`config.mk`:
```
export PLATFORM = asap7
export DESIGN_NAME = store_write_buffer
export DESIGN_NICKNAME = d
export VERILOG_FILES = /design/src/rtl/store_pkg.sv /design/src/rtl/store_lane_fmt.sv /design/src/rtl/store_write_buffer.sv
export SDC_FILE = /design/constraint.sdc
export NUM_CORES = 1
export LEC_CHECK = 0
export ABC_AREA = 1
export ABC_CLOCK_PERIOD_IN_PS = 290
export BUFFER_PORTS_ARGS = -buffer_cell BUFx2_ASAP7_75t_R
export CORE_MARGIN = 1.2
export CORE_UTILIZATION = 45
export CORNER = BC
export DETAILED_ROUTE_END_ITERATION = 7
export PLACE_DENSITY = 0.71
export SKIP_CTS_REPAIR_TIMING = 1
export SLEW_MARGIN = 15
export SYNTH_ARGS = -nofsm -noshare
export SYNTH_HDL_FRONTEND = slang
export SYNTH_SLANG_ARGS = --single-unit
```
`constraint.sdc`:
```
# times in ps, capacitances in fF
create_clock -name clk -period 290 [get_ports clk]
set_clock_uncertainty 15 [all_clocks]
set_input_delay 29 -clock clk [delete_from_list [all_inputs] [get_ports clk]]
set_output_delay 29 -clock clk [all_outputs]
set_load 1 [all_outputs]
```
`src/rtl/store_pkg.sv`:
```
// Shared opcodes, lane widths and byte-enable formatting for the store path.
package store_pkg;

  localparam logic [5:0] OP_SB = 6'b101000;
  localparam logic [5:0] OP_SH = 6'b101001;
  localparam logic [5:0] OP_SW = 6'b101011;

  localparam int WORD_W = 32;
  localparam int BE_W   = 4;

  // Little-endian byte enables for a store of the given opcode at byte offset lo.
  function automatic logic [BE_W-1:0] fmt_be(input logic [5:0] op, input logic [1:0] lo);
    logic [BE_W-1:0] be;
    be = '0;
    case (op)
      OP_SB:   be = 4'b0001 << lo;
      OP_SH:   be = lo[1] ? 4'b1100 : 4'b0011;
      OP_SW:   be = 4'b1111;
      default: be = '0;
    endcase
    return be;
  endfunction

endpackage

```
`src/rtl/store_lane_fmt.sv`:
```
// Places SB/SH/SW data onto the 32-bit memory lanes and flags misaligned or unknown stores.
module store_lane_fmt
  import store_pkg::*;
#(
  parameter bit BIG_ENDIAN = 1'b0
) (
  input  logic [5:0]        op,
  input  logic [1:0]        addr_lo,
  input  logic [WORD_W-1:0] data,
  output logic [WORD_W-1:0] wdata,
  output logic [BE_W-1:0]   be,
  output logic              misaligned,
  output logic              known_op
);

  logic [BE_W-1:0] be_le;

  // Replicate the low bytes of rt across the lanes; truncation only, never sign extension.
  always_comb begin
    wdata      = '0;
    misaligned = 1'b0;
    known_op   = 1'b0;
    case (op)
      OP_SB: begin
        known_op = 1'b1;
        wdata    = {4{data[7:0]}};
      end
      OP_SH: begin
        known_op   = 1'b1;
        wdata      = {2{data[15:0]}};
        misaligned = addr_lo[0];
      end
      OP_SW: begin
        known_op   = 1'b1;
        wdata      = data;
        misaligned = |addr_lo;
      end
      default: ;
    endcase
    be_le = fmt_be(op, addr_lo);
  end

  // Big-endian memories see byte 0 on the top lane, so the enable vector is mirrored.
  generate
    if (BIG_ENDIAN) begin : g_be
      assign be = {be_le[0], be_le[1], be_le[2], be_le[3]};
    end else begin : g_le
      assign be = be_le;
    end
  endgenerate

endmodule

```
`src/rtl/store_write_buffer.sv`:
```
// Store stage write buffer: formats stores, traps misalignment, queues DEPTH entries toward data memory
// and reports loads that hit a pending store word.
module store_write_buffer
  import store_pkg::*;
#(
  parameter int ADDR_W     = 32,
  parameter int DEPTH      = 4,
  parameter bit BIG_ENDIAN = 1'b0
) (
  input  logic              clk,
  input  logic              rst_n,
  input  logic              st_valid,
  output logic              st_ready,
  input  logic [5:0]        st_op,
  input  logic [ADDR_W-1:0] st_addr,
  input  logic [WORD_W-1:0] st_data,
  output logic              mem_valid,
  input  logic              mem_ready,
  output logic [ADDR_W-1:0] mem_addr,
  output logic [WORD_W-1:0] mem_wdata,
  output logic [BE_W-1:0]   mem_be,
  output logic              misalign,
  input  logic [ADDR_W-1:0] ld_addr,
  output logic              ld_conflict,
  output logic              empty
);

  localparam int PW = $clog2(DEPTH);
  localparam logic [PW:0] FULL_CNT = (PW+1)'(DEPTH);

  logic [ADDR_W-3:0] e_addr [DEPTH];
  logic [WORD_W-1:0] e_data [DEPTH];
  logic [BE_W-1:0]   e_be   [DEPTH];
  logic [DEPTH-1:0]  e_vld;

  logic [PW-1:0] wr_ptr, rd_ptr;
  logic [PW:0]   count;

  logic [WORD_W-1:0] f_wdata;
  logic [BE_W-1:0]   f_be;
  logic              f_mis, f_known;
  logic              accept, enq, deq;
  logic              unused_ld_lo;

  store_lane_fmt #(.BIG_ENDIAN(BIG_ENDIAN)) u_fmt (
    .op         (st_op),
    .addr_lo    (st_addr[1:0]),
    .data       (st_data),
    .wdata      (f_wdata),
    .be         (f_be),
    .misaligned (f_mis),
    .known_op   (f_known)
  );

  assign empty     = (count == '0);
  assign st_ready  = (count != FULL_CNT);
  assign mem_valid = !empty;
  assign accept    = st_valid & st_ready;
  assign enq       = accept & f_known & !f_mis;
  assign deq       = mem_valid & mem_ready;

  assign mem_addr  = {e_addr[rd_ptr], 2'b00};
  assign mem_wdata = e_data[rd_ptr];
  assign mem_be    = e_be[rd_ptr];

  assign unused_ld_lo = ^ld_addr[1:0];

  // Pointer/count bookkeeping; a simultaneous enqueue and dequeue leaves count unchanged.
  always_ff @(posedge clk or negedge rst_n) begin
    if (!rst_n) begin
      wr_ptr <= '0;
      rd_ptr <= '0;
      count  <= '0;
    end else begin
      if (enq) wr_ptr <= wr_ptr + PW'(1);
      if (deq) rd_ptr <= rd_ptr + PW'(1);
      case ({enq, deq})
        2'b10:   count <= count + 1'b1;
        2'b01:   count <= count - 1'b1;
        default: count <= count;
      endcase
    end
  end

  // Entry storage; cleared on reset so the head reads zero, valid bits track occupancy for ld_conflict.
  always_ff @(posedge clk or negedge rst_n) begin
    if (!rst_n) begin
      for (int i = 0; i < DEPTH; i++) begin
        e_addr[i] <= '0;
        e_data[i] <= '0;
        e_be[i]   <= '0;
      end
      e_vld <= '0;
    end else begin
      if (deq) e_vld[rd_ptr] <= 1'b0;
      if (enq) begin
        e_addr[wr_ptr] <= st_addr[ADDR_W-1:2];
        e_data[wr_ptr] <= f_wdata;
        e_be[wr_ptr]   <= f_be;
        e_vld[wr_ptr]  <= 1'b1;
      end
    end
  end

  // One-cycle misalign pulse for the request accepted on the previous edge.
  always_ff @(posedge clk or negedge rst_n) begin
    if (!rst_n) misalign <= 1'b0;
    else        misalign <= accept & f_known & f_mis;
  end

  // Word-address match against every occupied entry, including the one leaving this cycle.
  always_comb begin
    ld_conflict = 1'b0;
    for (int i = 0; i < DEPTH; i++) begin
      if (e_vld[i] && (e_addr[i] == ld_addr[ADDR_W-1:2])) ld_conflict = 1'b1;
    end
  end

endmodule
```
After elaboration in Yosys (flattened, before gate mapping)
Cells that the tools add are included.
{"block": "word_totals", "regBits": 276, "output_inout_bits": 73, "elab_cells": 96, "input_bits": 106}
{"block": "op_classes", "eq_ne": 10, "muxes": 34, "n_addsub": 4, "magnitude_cmp": 7, "bitwise": 10, "shifts": 1, "n_reduce_logical": 13}
{"op": "$bwmux W128", "count": 1}
{"op": "$bwmux W120", "count": 1}
{"op": "$eq A30 B30 Y1", "count": 4}
{"op": "$mux W32", "count": 3}
{"op": "$pmux W32 S3", "count": 1}
{"op": "$mux W30", "count": 3}
{"op": "$bmux W32 S2", "count": 1}
{"op": "$demux W32 S2", "count": 1}
{"op": "$bmux W30 S2", "count": 1}
{"op": "$demux W30 S2", "count": 1}
{"op": "$mux W4", "count": 6}
{"op": "$eq A6 B6 Y1 const B", "count": 3}
{"op": "$bwmux W16", "count": 1}
{"op": "$pmux W4 S3", "count": 1}
{"op": "$bmux W4 S2", "count": 1}
{"op": "$demux W4 S2", "count": 1}
{"op": "$logic_and A1 B1 Y1", "count": 7}
{"op": "$mux W1", "count": 7}
{"op": "$ge A3 B3 Y1 const B", "count": 2}
{"op": "$lt A2 B3 Y1 const B", "count": 2}
{"op": "$not A2 Y3", "count": 2}
{"op": "$pmux W3 S2", "count": 1}
{"op": "$and A1 B1 Y1", "count": 5}
{"op": "$add A2 B1 Y2 const B", "count": 2}
{"op": "18 further kinds", "count": 21}

Longest topological paths before layout
Gate-level depths: netlist of run 1.
{"block": "depth", "ltp_word": 9, "mapped_depth": 10, "mapped_depth_nobuf": 9}

Hierarchy
Synthesis of run 1 repeated with hierarchy kept, for this count alone.
{"block": "hier_totals", "cells_unflattened": 1868, "area_unflattened_um2": 246.766}
{"module": "store_write_buffer", "seq_area_each_um2": 104.626, "area_each_um2": 233.761, "cells_each": 1749, "n_inst": 1}
{"module": "store_lane_fmt", "seq_area_each_um2": 0.000, "area_each_um2": 13.005, "cells_each": 119, "n_inst": 1}

Worst setup path before layout of run 1
OpenSTA, ideal clock, no wires.
{"block": "synth_timing", "kind": "register to register", "startpoint": "reg count[0]", "endpoint": "reg e_data[65] (netlist bit)", "setup_time_ps": 14.8, "stages_incl_launch_ff": 10, "t_arrival_ps": 213.6, "path_slack_ps": 46.6, "n_path_buf": 2, "required_time_ps": 260.2, "period_less_slack_ps": 243.4, "cell_sequence": "DFFASRHQNx1 > NAND2x1 > OAI21x1 > INVx1 > NAND2x2 > NOR2x2 > NAND2x2 > BUFx4f > BUFx2 > AO21x1"}
{"block": "synth_between", "elab_chain_cells": 4}
{"element": "start: declaration", "line_no": "store_write_buffer.sv:37", "source": "logic [PW:0] count;"}
{"element": "start signal: assignment", "line_no": "store_write_buffer.sv:78", "source": "2'b10: count <= count + 1'b1;"}
{"element": "start signal: assignment", "line_no": "store_write_buffer.sv:79", "source": "2'b01: count <= count - 1'b1;"}
{"element": "start signal: assignment", "line_no": "store_write_buffer.sv:80", "source": "default: count <= count;"}
{"element": "$ne A3 B3 Y1", "line_no": "store_write_buffer.sv:56", "source": "assign st_ready = (count != FULL_CNT);"}
{"element": "$and A1 B1 Y1", "line_no": "store_write_buffer.sv:58", "source": "assign accept = st_valid & st_ready;"}
{"element": "$and A1 B1 Y1 (2 in a row)", "line_no": "store_write_buffer.sv:59", "source": "assign enq = accept & f_known & !f_mis;"}
{"element": "end signal: indexed assignment", "line_no": "store_write_buffer.sv:98", "source": "e_data[wr_ptr] <= f_wdata;"}
{"element": "end: declaration", "line_no": "store_write_buffer.sv:32", "source": "logic [WORD_W-1:0] e_data [DEPTH];"}
No other way between the ends.
A chain may end at the register's enable or synchronous reset.

Worst setup path after layout of run 1
{"block": "layout_timing", "startpoint": "reg rd_ptr[0]", "endpoint": "out mem_wdata[0]"}
{"block": "layout_between", "elab_chain_cells": 4}
{"element": "start: declaration", "line_no": "store_write_buffer.sv:36", "source": "logic [PW-1:0] wr_ptr, rd_ptr;"}
{"element": "start signal: assignment", "line_no": "store_write_buffer.sv:76", "source": "if (deq) rd_ptr <= rd_ptr + PW'(1);"}
{"element": "$not A2 Y3 (implied by the code)", "line_no": "store_write_buffer.sv:63", "source": "assign mem_wdata = e_data[rd_ptr];"}
{"element": "$bmux W32 S2", "line_no": "store_write_buffer.sv:63"}
{"element": "$mux W32 (implied by the code) (2 in a row)", "line_no": "store_write_buffer.sv:63"}
{"element": "end: declaration", "line_no": "store_write_buffer.sv:20", "source": "output logic [WORD_W-1:0] mem_wdata,"}
No other way between the ends. The select of a mux whose other input is x is not followed.

==> results.ini, run 1 <==
[worst_hold_path]
hold_path.class=in2reg

[setup_path]
r2r-end=e_addr[42]
crit_fanout=40
crit_type=reg2out
startpoint=rd_ptr[0]
slowest_stage=DFFASRHQNx1
r2r_setup_slack_ps=9
path_cells=INVx1 -> NOR2x1 -> BUFx10 -> AO22x1 -> AO221x1 -> BUFx2
crit_required_ps=246
reg2reg_depth=10
cp.arrival_ps=249
critPathCaptureType=output pin
critPathLaunchType=register
endpoint=mem_wdata[0]
slowest_delay_ps=47
r2r_start=count[0]

[synth]
synth-main-ff-cell=DFFASRHQNx1
syn-cell-area_um2=236
seq_area_frac_synth_pct=44.4
yosysWarnings=1
postSynthCellCount=1777
synthDistinctLibCells=32
async_reset_ff_share_pct=100
synth-seq-cells=276
syn_avg_cell_area_um2=0.133

[cells_and_area]
final_common_cell=INVx1
layoutNonFillerInstCount=2512
syn2layout_area_growth_pct=19.4
drive_above_1_share_pct=24.7
antennaDiodeCount=0
most-common-layout-cells=INVx1, BUFx2, AO21x1, DFFASRHQNx1, TIEHIx1
final_area_um2=282
final_nets=2440

[die]
ios=179
die_x_um=25.3
die_h_um=25.3
start_util_pct=45.5
dieArea_um2=639
design.core.area_um2=518
rows=84

[placed_design]
placed_area_um2=263
port_buffers=174
place_inst=2329
place_hpwl_mm=4.51
place.gp.congestion=0.617

[timing]
relSlewSlack_pct=33.2
layout_setup_ws_ps=-2.87
worst_pin_slew_ps=214
fin_crit_sh_pct=101
finalSetupViolCount=8
grt_setup_unrepaired=true
drv_slew=0
layout_min_cycle_time_ps=293
hold_viol=2
fmaxAchievable_ghz=3.41
whs_ps=-1.13

[grt]
grt_pass1_wl_mm=9.16
overflow=0
track_usage_pct=11.4
grt_max_degree=86
grt_pass1_vias=15800

[power]
total_power_w=0.00408
irDropWorstVdd_uv=7610
p_per_area_nw_per_um2=14500
p_leak_nw=143

[job]
max_cap_violations=0

[drt]
drt_iter0_drc=500
drt_pre_antenna_iters=4
drcViolationCount=0
vias=18300
drt_wl_total_mm=6.35
ant_nets=0
drt-wirelength-per-cell_um=2.53
vias_per_cell=7.29

[clock_network]
h-tree-depth=1
clock_latency_ps=67
cts.sinks=276
path_clk_slew_ps=14
cts_tree=built
cts_buffers=16
clk_path_buf_depth=3
root_buffer=BUFx8

[run_status]
outcome=finished with violations
violations=negative hold slack, negative setup slack

==> synth_stat cells, types with 22 or more instances <==
| library cell | instances | share of area, % |
|---|---|---|
| OAI21x1 | 22 | 1.1 |
| AO22x1 | 83 | 4.6 |
| DFFASRHQNx1 | 276 | 44 |
| NAND2x1 | 53 | 2.0 |
| XNOR2x2 | 32 | 2.2 |
| AND2x2 | 117 | 4.3 |
| AO21x1 | 276 | 10 |
| AO221x1 | 66 | 4.1 |
| INVx1 | 365 | 6.8 |
| BUFx2 | 96 | 3.0 |
| OAI22x1 | 57 | 3.5 |
| NOR2x1 | 243 | 9.0 |
==> state kept, by name (all words and copies together) (netlist names) <==
| name | count |
|---|---|
| rd_ptr | 2 |
| e_addr | 120 |
| misalign | 1 |
| wr_ptr | 2 |
| e_vld | 4 |
| count | 3 |
| e_be | 16 |
| e_data | 128 |
==> area by class of cell <==
cell class / instances / area (um2)
repair buffers: 371 / 30.2
multi-input cells: 1024 / 107
fillers: 2698 / 237
well taps: 168 / 4.90
flip-flops and latches: 276 / 105
inverters: 367 / 16.1
clock inverters: 5 / 0.714
clock buffers: 23 / 5.92
tie cells: 278 / 12.2
==> layer usage <==
layer	global-route usage [%]	vias up	wire length [um]
M6	0	0	0
M7	0	-	0
M3	24.3	1404	3260
M1	-	6554	-
M2	26.0	10200	2100
M5	2.29	0	171
M4	2.80	149	822
==> how the worst min path moves through the flow <==
stage | slack (ps) | endpoint | start | depth (start not counted)
after global routing | 0.7 | e_data[109] | st_data[13] | 6
after global placement | 28 | e_vld[1] | e_vld[1] | 1
final | -1 | e_addr[89] | st_addr[31] | 5
after detailed placement | 25 | e_addr[38] | rst_n | 1
after floorplan | -3 | count[0] | rst_n | 0
after CTS | -47 | e_addr[38] | rst_n | 1
==> critical path, delay by kind of cell (launching register included) <==
family,cells,cell delay (ps)
buffers and inverters,3,56
AO/OA/AOI/OAI,2,53
AND/OR/NAND/NOR,1,14
flip-flops,1,47
==> kinds of logic (layout without fill, tap and decap cells) <==
logic type	count (synthesis)	in the layout	synth area share, %
xor gates and xnor gates	40	40	2.72
buffers and inverters	475	766	10.3
AOI/OAI and AO/OA	534	534	25.3
DFF	276	276	44.4
other	2	278	0.0371
and+or+nand+nor	450	450	17.3
==> per-stage QoR <==
stage	hold WS, ps	TNS [ps]	worst slack [ps]	util [%]
after detailed placement	25.0	0	13.0	50.7
after global placement	27.7	0	17.0	50.7
after global routing	0.693	-209	-9.71	54.3
after CTS	-47.0	-1103	-26.6	52.0
final	-1.13	-10.3	-2.87	54.3
after floorplan	-2.90	0	46.6	-
==> where the power goes <==
part | switching [W] | total (W) | internal (W) | leakage [nW]
sequential | 0.000187 | 0.00139 | 0.00120 | 28.2
clock | 0.000532 | 0.00111 | 0.000579 | 6.19
combinational | 0.000911 | 0.00158 | 0.000671 | 109
(Power assumes the default switching activity.)
==> inputs of run 2 (changes only) <==
--- a/config.mk
+++ b/config.mk
@@ -9,10 +9,10 @@
 export ABC_CLOCK_PERIOD_IN_PS = 290
 export BUFFER_PORTS_ARGS = -buffer_cell BUFx2_ASAP7_75t_R
 export CORE_MARGIN = 1.2
-export CORE_UTILIZATION = 45
+export CORE_UTILIZATION = 50
 export CORNER = BC
 export DETAILED_ROUTE_END_ITERATION = 7
-export PLACE_DENSITY = 0.71
+export PLACE_DENSITY = 0.77
 export SKIP_CTS_REPAIR_TIMING = 1
 export SLEW_MARGIN = 15
 export SYNTH_ARGS = -nofsm -noshare
==> run 2 against run 1 <==
  * Via count up 0.28%
  * Non-clock buffer count down 2
  * Final cell count down 0.48%
  * Wire length down 0.61%
  * Fmax up 1.3%
  * The run ends with negative hold slack unresolved
  * Critical path depth up 3
  * Sequential power about the same
  * Flip-flop and latch count unchanged
  * Combinational power up 5%
  * First-iteration DRC count down 22%
  * Worst hold slack better by 1.0 ps
  * Largest power group unchanged
  * Setup slack better by 3.8 ps
  * Largest cell class unchanged
==> results.ini, run 2 (synthesized netlist as in run 1, its figures left out) <==
[run_status]
outcome=finished with violations
violations=negative hold slack

[clock_network]
h-tree-depth=1
path_clk_slew_ps=13
cts.sinks=276
root_buffer=BUFx8
clock_latency_ps=66
cts_buffers=16
clk_path_buf_depth=3
cts_tree=built

[grt]
overflow=0
track_usage_pct=12.0
grt_pass1_wl_mm=8.95
use_m3_pct=26.3
m4_usage_pct=3.03
grt_max_degree=75
grtUsagem2_pct=27.3
grt.busiest_layer=M2
grt_pass1_vias=15600

[die]
design.core.area_um2=462
start_util_pct=51.0
die_h_um=24.1
ios=179
rows=79
dieArea_um2=581
die_x_um=24.1

[worst_hold_path]
hold_path.class=in2reg

[setup_path]
slowest_delay_ps=51
crit_required_ps=326
critPathCaptureType=register
crit_fanout=74
cpMostUsedCell=NAND2x2
critPathLaunchType=register
path_cells=NAND2x1 -> OAI21x1 -> INVx1 -> NAND2x2 -> NOR2x2 -> NAND2x2 -> BUFx24 -> NOR2x1 -> AO21x1
r2r_setup_slack_ps=1
slowest_stage=DFFASRHQNx1
crit_type=reg2reg
cp.arrival_ps=325

[cells_and_area]
layoutNonFillerInstCount=2500
final_common_cell=INVx1
antennaDiodeCount=0
final_nets=2438
largest_register_ffs=128
top_register=e_data
reg_top3=e_data (128), e_addr (120), e_be (16)
final_area_um2=281
syn2layout_area_growth_pct=19.3
final_core_util_pct=60.9
most-common-layout-cells=INVx1, BUFx2, AO21x1, DFFASRHQNx1, TIEHIx1
drive_above_1_share_pct=24.5

[drt]
ant_nets=0
vias_per_cell=7.35
drcViolationCount=0
drt_wl_total_mm=6.31
drt_pre_antenna_iters=4
drt_iter0_drc=390
vias=18400
drt-wirelength-per-cell_um=2.53

[power]
p_leak_nw=142
irDropWorstVdd_uv=9180
p_per_area_nw_per_um2=14800
total_power_w=0.00416

[timing]
finalSetupViolCount=0
worst_pin_slew_ps=215
drv_slew=0
grt_setup_unrepaired=true
layout_min_cycle_time_ps=289
hold_viol=2
fin_crit_sh_pct=99.7
fmaxAchievable_ghz=3.46
relSlewSlack_pct=32.9
whs_ps=-0.104

[job]
max_cap_violations=0

[placed_design]
place_hpwl_mm=4.43
place_inst=2322
place.gp.congestion=0.606
port_buffers=174
placed_area_um2=263

## run 2: area by class of cell
class,instances,area (um2)
sequential,276,105
clock buffer,24,6.09
timing repair buffer,369,30.3
clock inverter,4,0.379
multi-input combinational,1024,107
tie,278,12.2
tap,158,4.61
inverter,367,16.1
fill,2294,181
## run 2: report_power, final
group | switching (W) | internal (W) | total, W
clock | 0.000518 | 0.000590 | 0.00111
combinational | 0.000940 | 0.000720 | 0.00166
sequential | 0.000188 | 0.00120 | 0.00139
## run 2: worst paths after layout
kind | from | endpoint | cells past startpoint
min in group asynchronous | rst_n | e_data[45] | 3
setup reg to reg | count[0] | e_addr[103] | 9
hold reg to reg | e_vld[1] | e_vld[1] | 1
max in group asynchronous | rst_n | e_data[33] | 4
setup / recovery | count[0] | e_addr[103] | 9
hold / removal | st_addr[31] | e_addr[29] | 5
## run 2: per-layer routing
metal  wire length [um]  vias up
M1                    -     6550
M2                 1920    10100
M3                 3310     1601
M4                  953      111
M5                  130        0
M6                    0        0
M7                    0        -
## run 2: per-stage QoR
step                setup TNS, ps  setup WS, ps
floorplan                       0          46.6
global placement                0          22.8
detailed placement              0          19.3
CTS                          -658         -16.6
global route                -83.7         -5.31
finish                          0         0.982
## run 2: worst max-delay path, delay by kind of cell, from the launching register on
| kind | cells | cell delay (ps) |
|---|---|---|
| AOI/OAI and AO/OA | 2 | 28 |
| and+or+nand+nor | 5 | 99 |
| buffers and inverters | 2 | 42 |
| DFF | 1 | 51 |
==> inputs of run 3 (changes only) <==
--- a/config.mk
+++ b/config.mk
@@ -8,6 +8,7 @@
 export ABC_AREA = 1
 export ABC_CLOCK_PERIOD_IN_PS = 290
 export BUFFER_PORTS_ARGS = -buffer_cell BUFx2_ASAP7_75t_R
+export CORE_ASPECT_RATIO = 0.8
 export CORE_MARGIN = 1.2
 export CORE_UTILIZATION = 50
 export CORNER = BC
==> run 3 against run 2 <==
  * The flow finishes with violations (negative setup slack)
  * Utilization grew 0.29 points
  * Register-to-register slack gained 8 ps
  * Global-route usage increased by 0.35 points
  * Die area grew 0.11%
  * Via count is 2.3% higher
  * Critical path depth is 3 lower
  * Critical path type is now reg2out
  * Largest power group unchanged
==> results.ini, run 3 (synthesized netlist as in run 1, its figures left out) <==
[cells_and_area]
top_register=e_data
final_common_cell=INVx1
drive_above_1_share_pct=25.5
largest_register_ffs=128
antennaDiodeCount=0
final_area_um2=284
most-common-layout-cells=INVx1, BUFx2, AO21x1, DFFASRHQNx1, TIEHIx1
syn2layout_area_growth_pct=20.3
reg_top3=e_data (128), e_addr (120), e_be (16)
final_nets=2457

[setup_path]
r2r_start=count[1]
critPathCaptureType=output pin
crit_type=reg2out
cp_top_family=flip-flops
critPathLaunchType=register
path_buf_inv=3
reg2reg_depth=10
crit_fanout=18
crit_required_ps=246
r2r-end=e_data[88]
slowest_delay_ps=53
r2r_setup_slack_ps=9
cp.arrival_ps=249
slowest_stage=DFFASRHQNx1
path_cells=INVx2 -> NOR2x2 -> BUFx12f -> AO22x1 -> AO221x1 -> BUFx2

[placed_design]
placed_area_um2=262
port_buffers=174
pre_cts_ws_ps=22.0
place.gp.congestion=0.632
place_hpwl_mm=4.47

[clock_network]
cts.sinks=276
root_buffer=BUFx8
cts_tree=built
clk_path_buf_depth=3
cts_buffers=16
h-tree-depth=1
clock_latency_ps=65
path_clk_slew_ps=13

[power]
p_per_area_nw_per_um2=15000
p_leak_nw=146
p_sw_w=0.00167
pwr-share-clk_pct=26.2
pwr-share-seq_pct=32.9
p_sw_share_pct=39.3
power_frac_comb_pct=40.9
irDropWorstVdd_uv=6160
p_int_w=0.00259

[die]
dieArea_um2=582
start_util_pct=50.8
rows=71
die_h_um=21.8
die_x_um=26.7
ios=179
design.core.area_um2=464

[timing]
grt_setup_unrepaired=true
fin_crit_sh_pct=101
layout_setup_ws_ps=-2.67
layout_min_cycle_time_ps=293
fmaxAchievable_ghz=3.42
relSlewSlack_pct=26.6
hold_viol=0
worst_pin_slew_ps=235
finalSetupViolCount=7
drv_slew=0

[job]
max_cap_violations=0

[drt]
vias=18800
drt_pre_antenna_iters=6
drt-wirelength-per-cell_um=2.59
route.m4.wl_mm=1.18
drcViolationCount=0
vias_per_cell=7.51
m3_length_mm=2.95
drt_wl_total_mm=6.49
wl_m2_mm=2.12
drt_iter0_drc=492
ant_nets=0

[worst_hold_path]
hold_path.class=in2reg
min_path_cells=5
min_from=mem_ready
whs_endpoint=e_vld[1]

[run_status]
violations=negative setup slack
outcome=finished with violations

[grt]
grt_pass1_vias=15600
grt_max_degree=72
overflow=0
grt_pass1_wl_mm=9.06
track_usage_pct=12.4

[run 3: power groups by stage]
stage / Sequential [W] / Clock (W) / Combinational (W)
6_report: 0.00140 / 0.00112 / 0.00174
3_3_place_gp: 0.00142 / 0 / 0.00148
5_1_grt: 0.00141 / 0.00116 / 0.00181
4_1_cts: 0.00140 / 0.00112 / 0.00149
3_5_place_dp: 0.00142 / 0 / 0.00148
2_1_floorplan: 0.00137 / 0 / 0.00112
[run 3: final cells by class]
type	instances	area, um2
clock buffer	22	6.02
clock inverter	5	0.642
fill	2321	180
inverter	367	16.1
multi-input combinational	1024	107
sequential	276	105
tap	142	4.14
tie	278	12.2
timing repair buffer	388	32.9
[run 3: worst max-delay path by stage]
stage                    from            to  slack (ps)  cells after the start
detailed placement   count[0]    e_data[60]          22                      8
floorplan            count[0]    e_data[65]          47                      9
finish              rd_ptr[0]  mem_addr[19]          -3                      6
global placement     count[0]    e_data[56]          22                      8
CTS                 rd_ptr[0]   mem_addr[3]         -24                      6
global route        rd_ptr[0]  mem_addr[26]          -8                      6
[run 3: through the flow]
step / util (%) / setup TNS, ps / hold slack, ps / instances / total power [W]
2_1_floorplan: - / 0 / -2.90 / 2053 / 0.00249
3_3_place_gp: 56.5 / 0 / 29.4 / 2302 / 0.00289
3_5_place_dp: 56.5 / 0 / 29.5 / 2302 / 0.00290
4_1_cts: 58.0 / -930 / -36.5 / 2329 / 0.00401
5_1_grt: 61.2 / -301 / 0.117 / 2502 / 0.00437
6_report: 61.2 / -10.5 / 2.43 / 2502 / 0.00426
[run 3: layer usage]
| metal | vias to the layer above | part of all wire (%) | global-route usage [%] |
|---|---|---|---|
| M7 | - | 0 | 0 |
| M6 | 0 | 0 | 0 |
| M5 | 2 | 3.6 | 2.35 |
| M4 | 207 | 18 | 4.55 |
| M3 | 1962 | 46 | 22.9 |
| M2 | 10000 | 33 | 31.3 |
| M1 | 6587 | - | - |
[run 3: worst min-delay path: stages]
cell and delay (ps):
BUFx2 11, BUFx2 13, BUFx2 12, AND3x1 20, OAI21x1 7
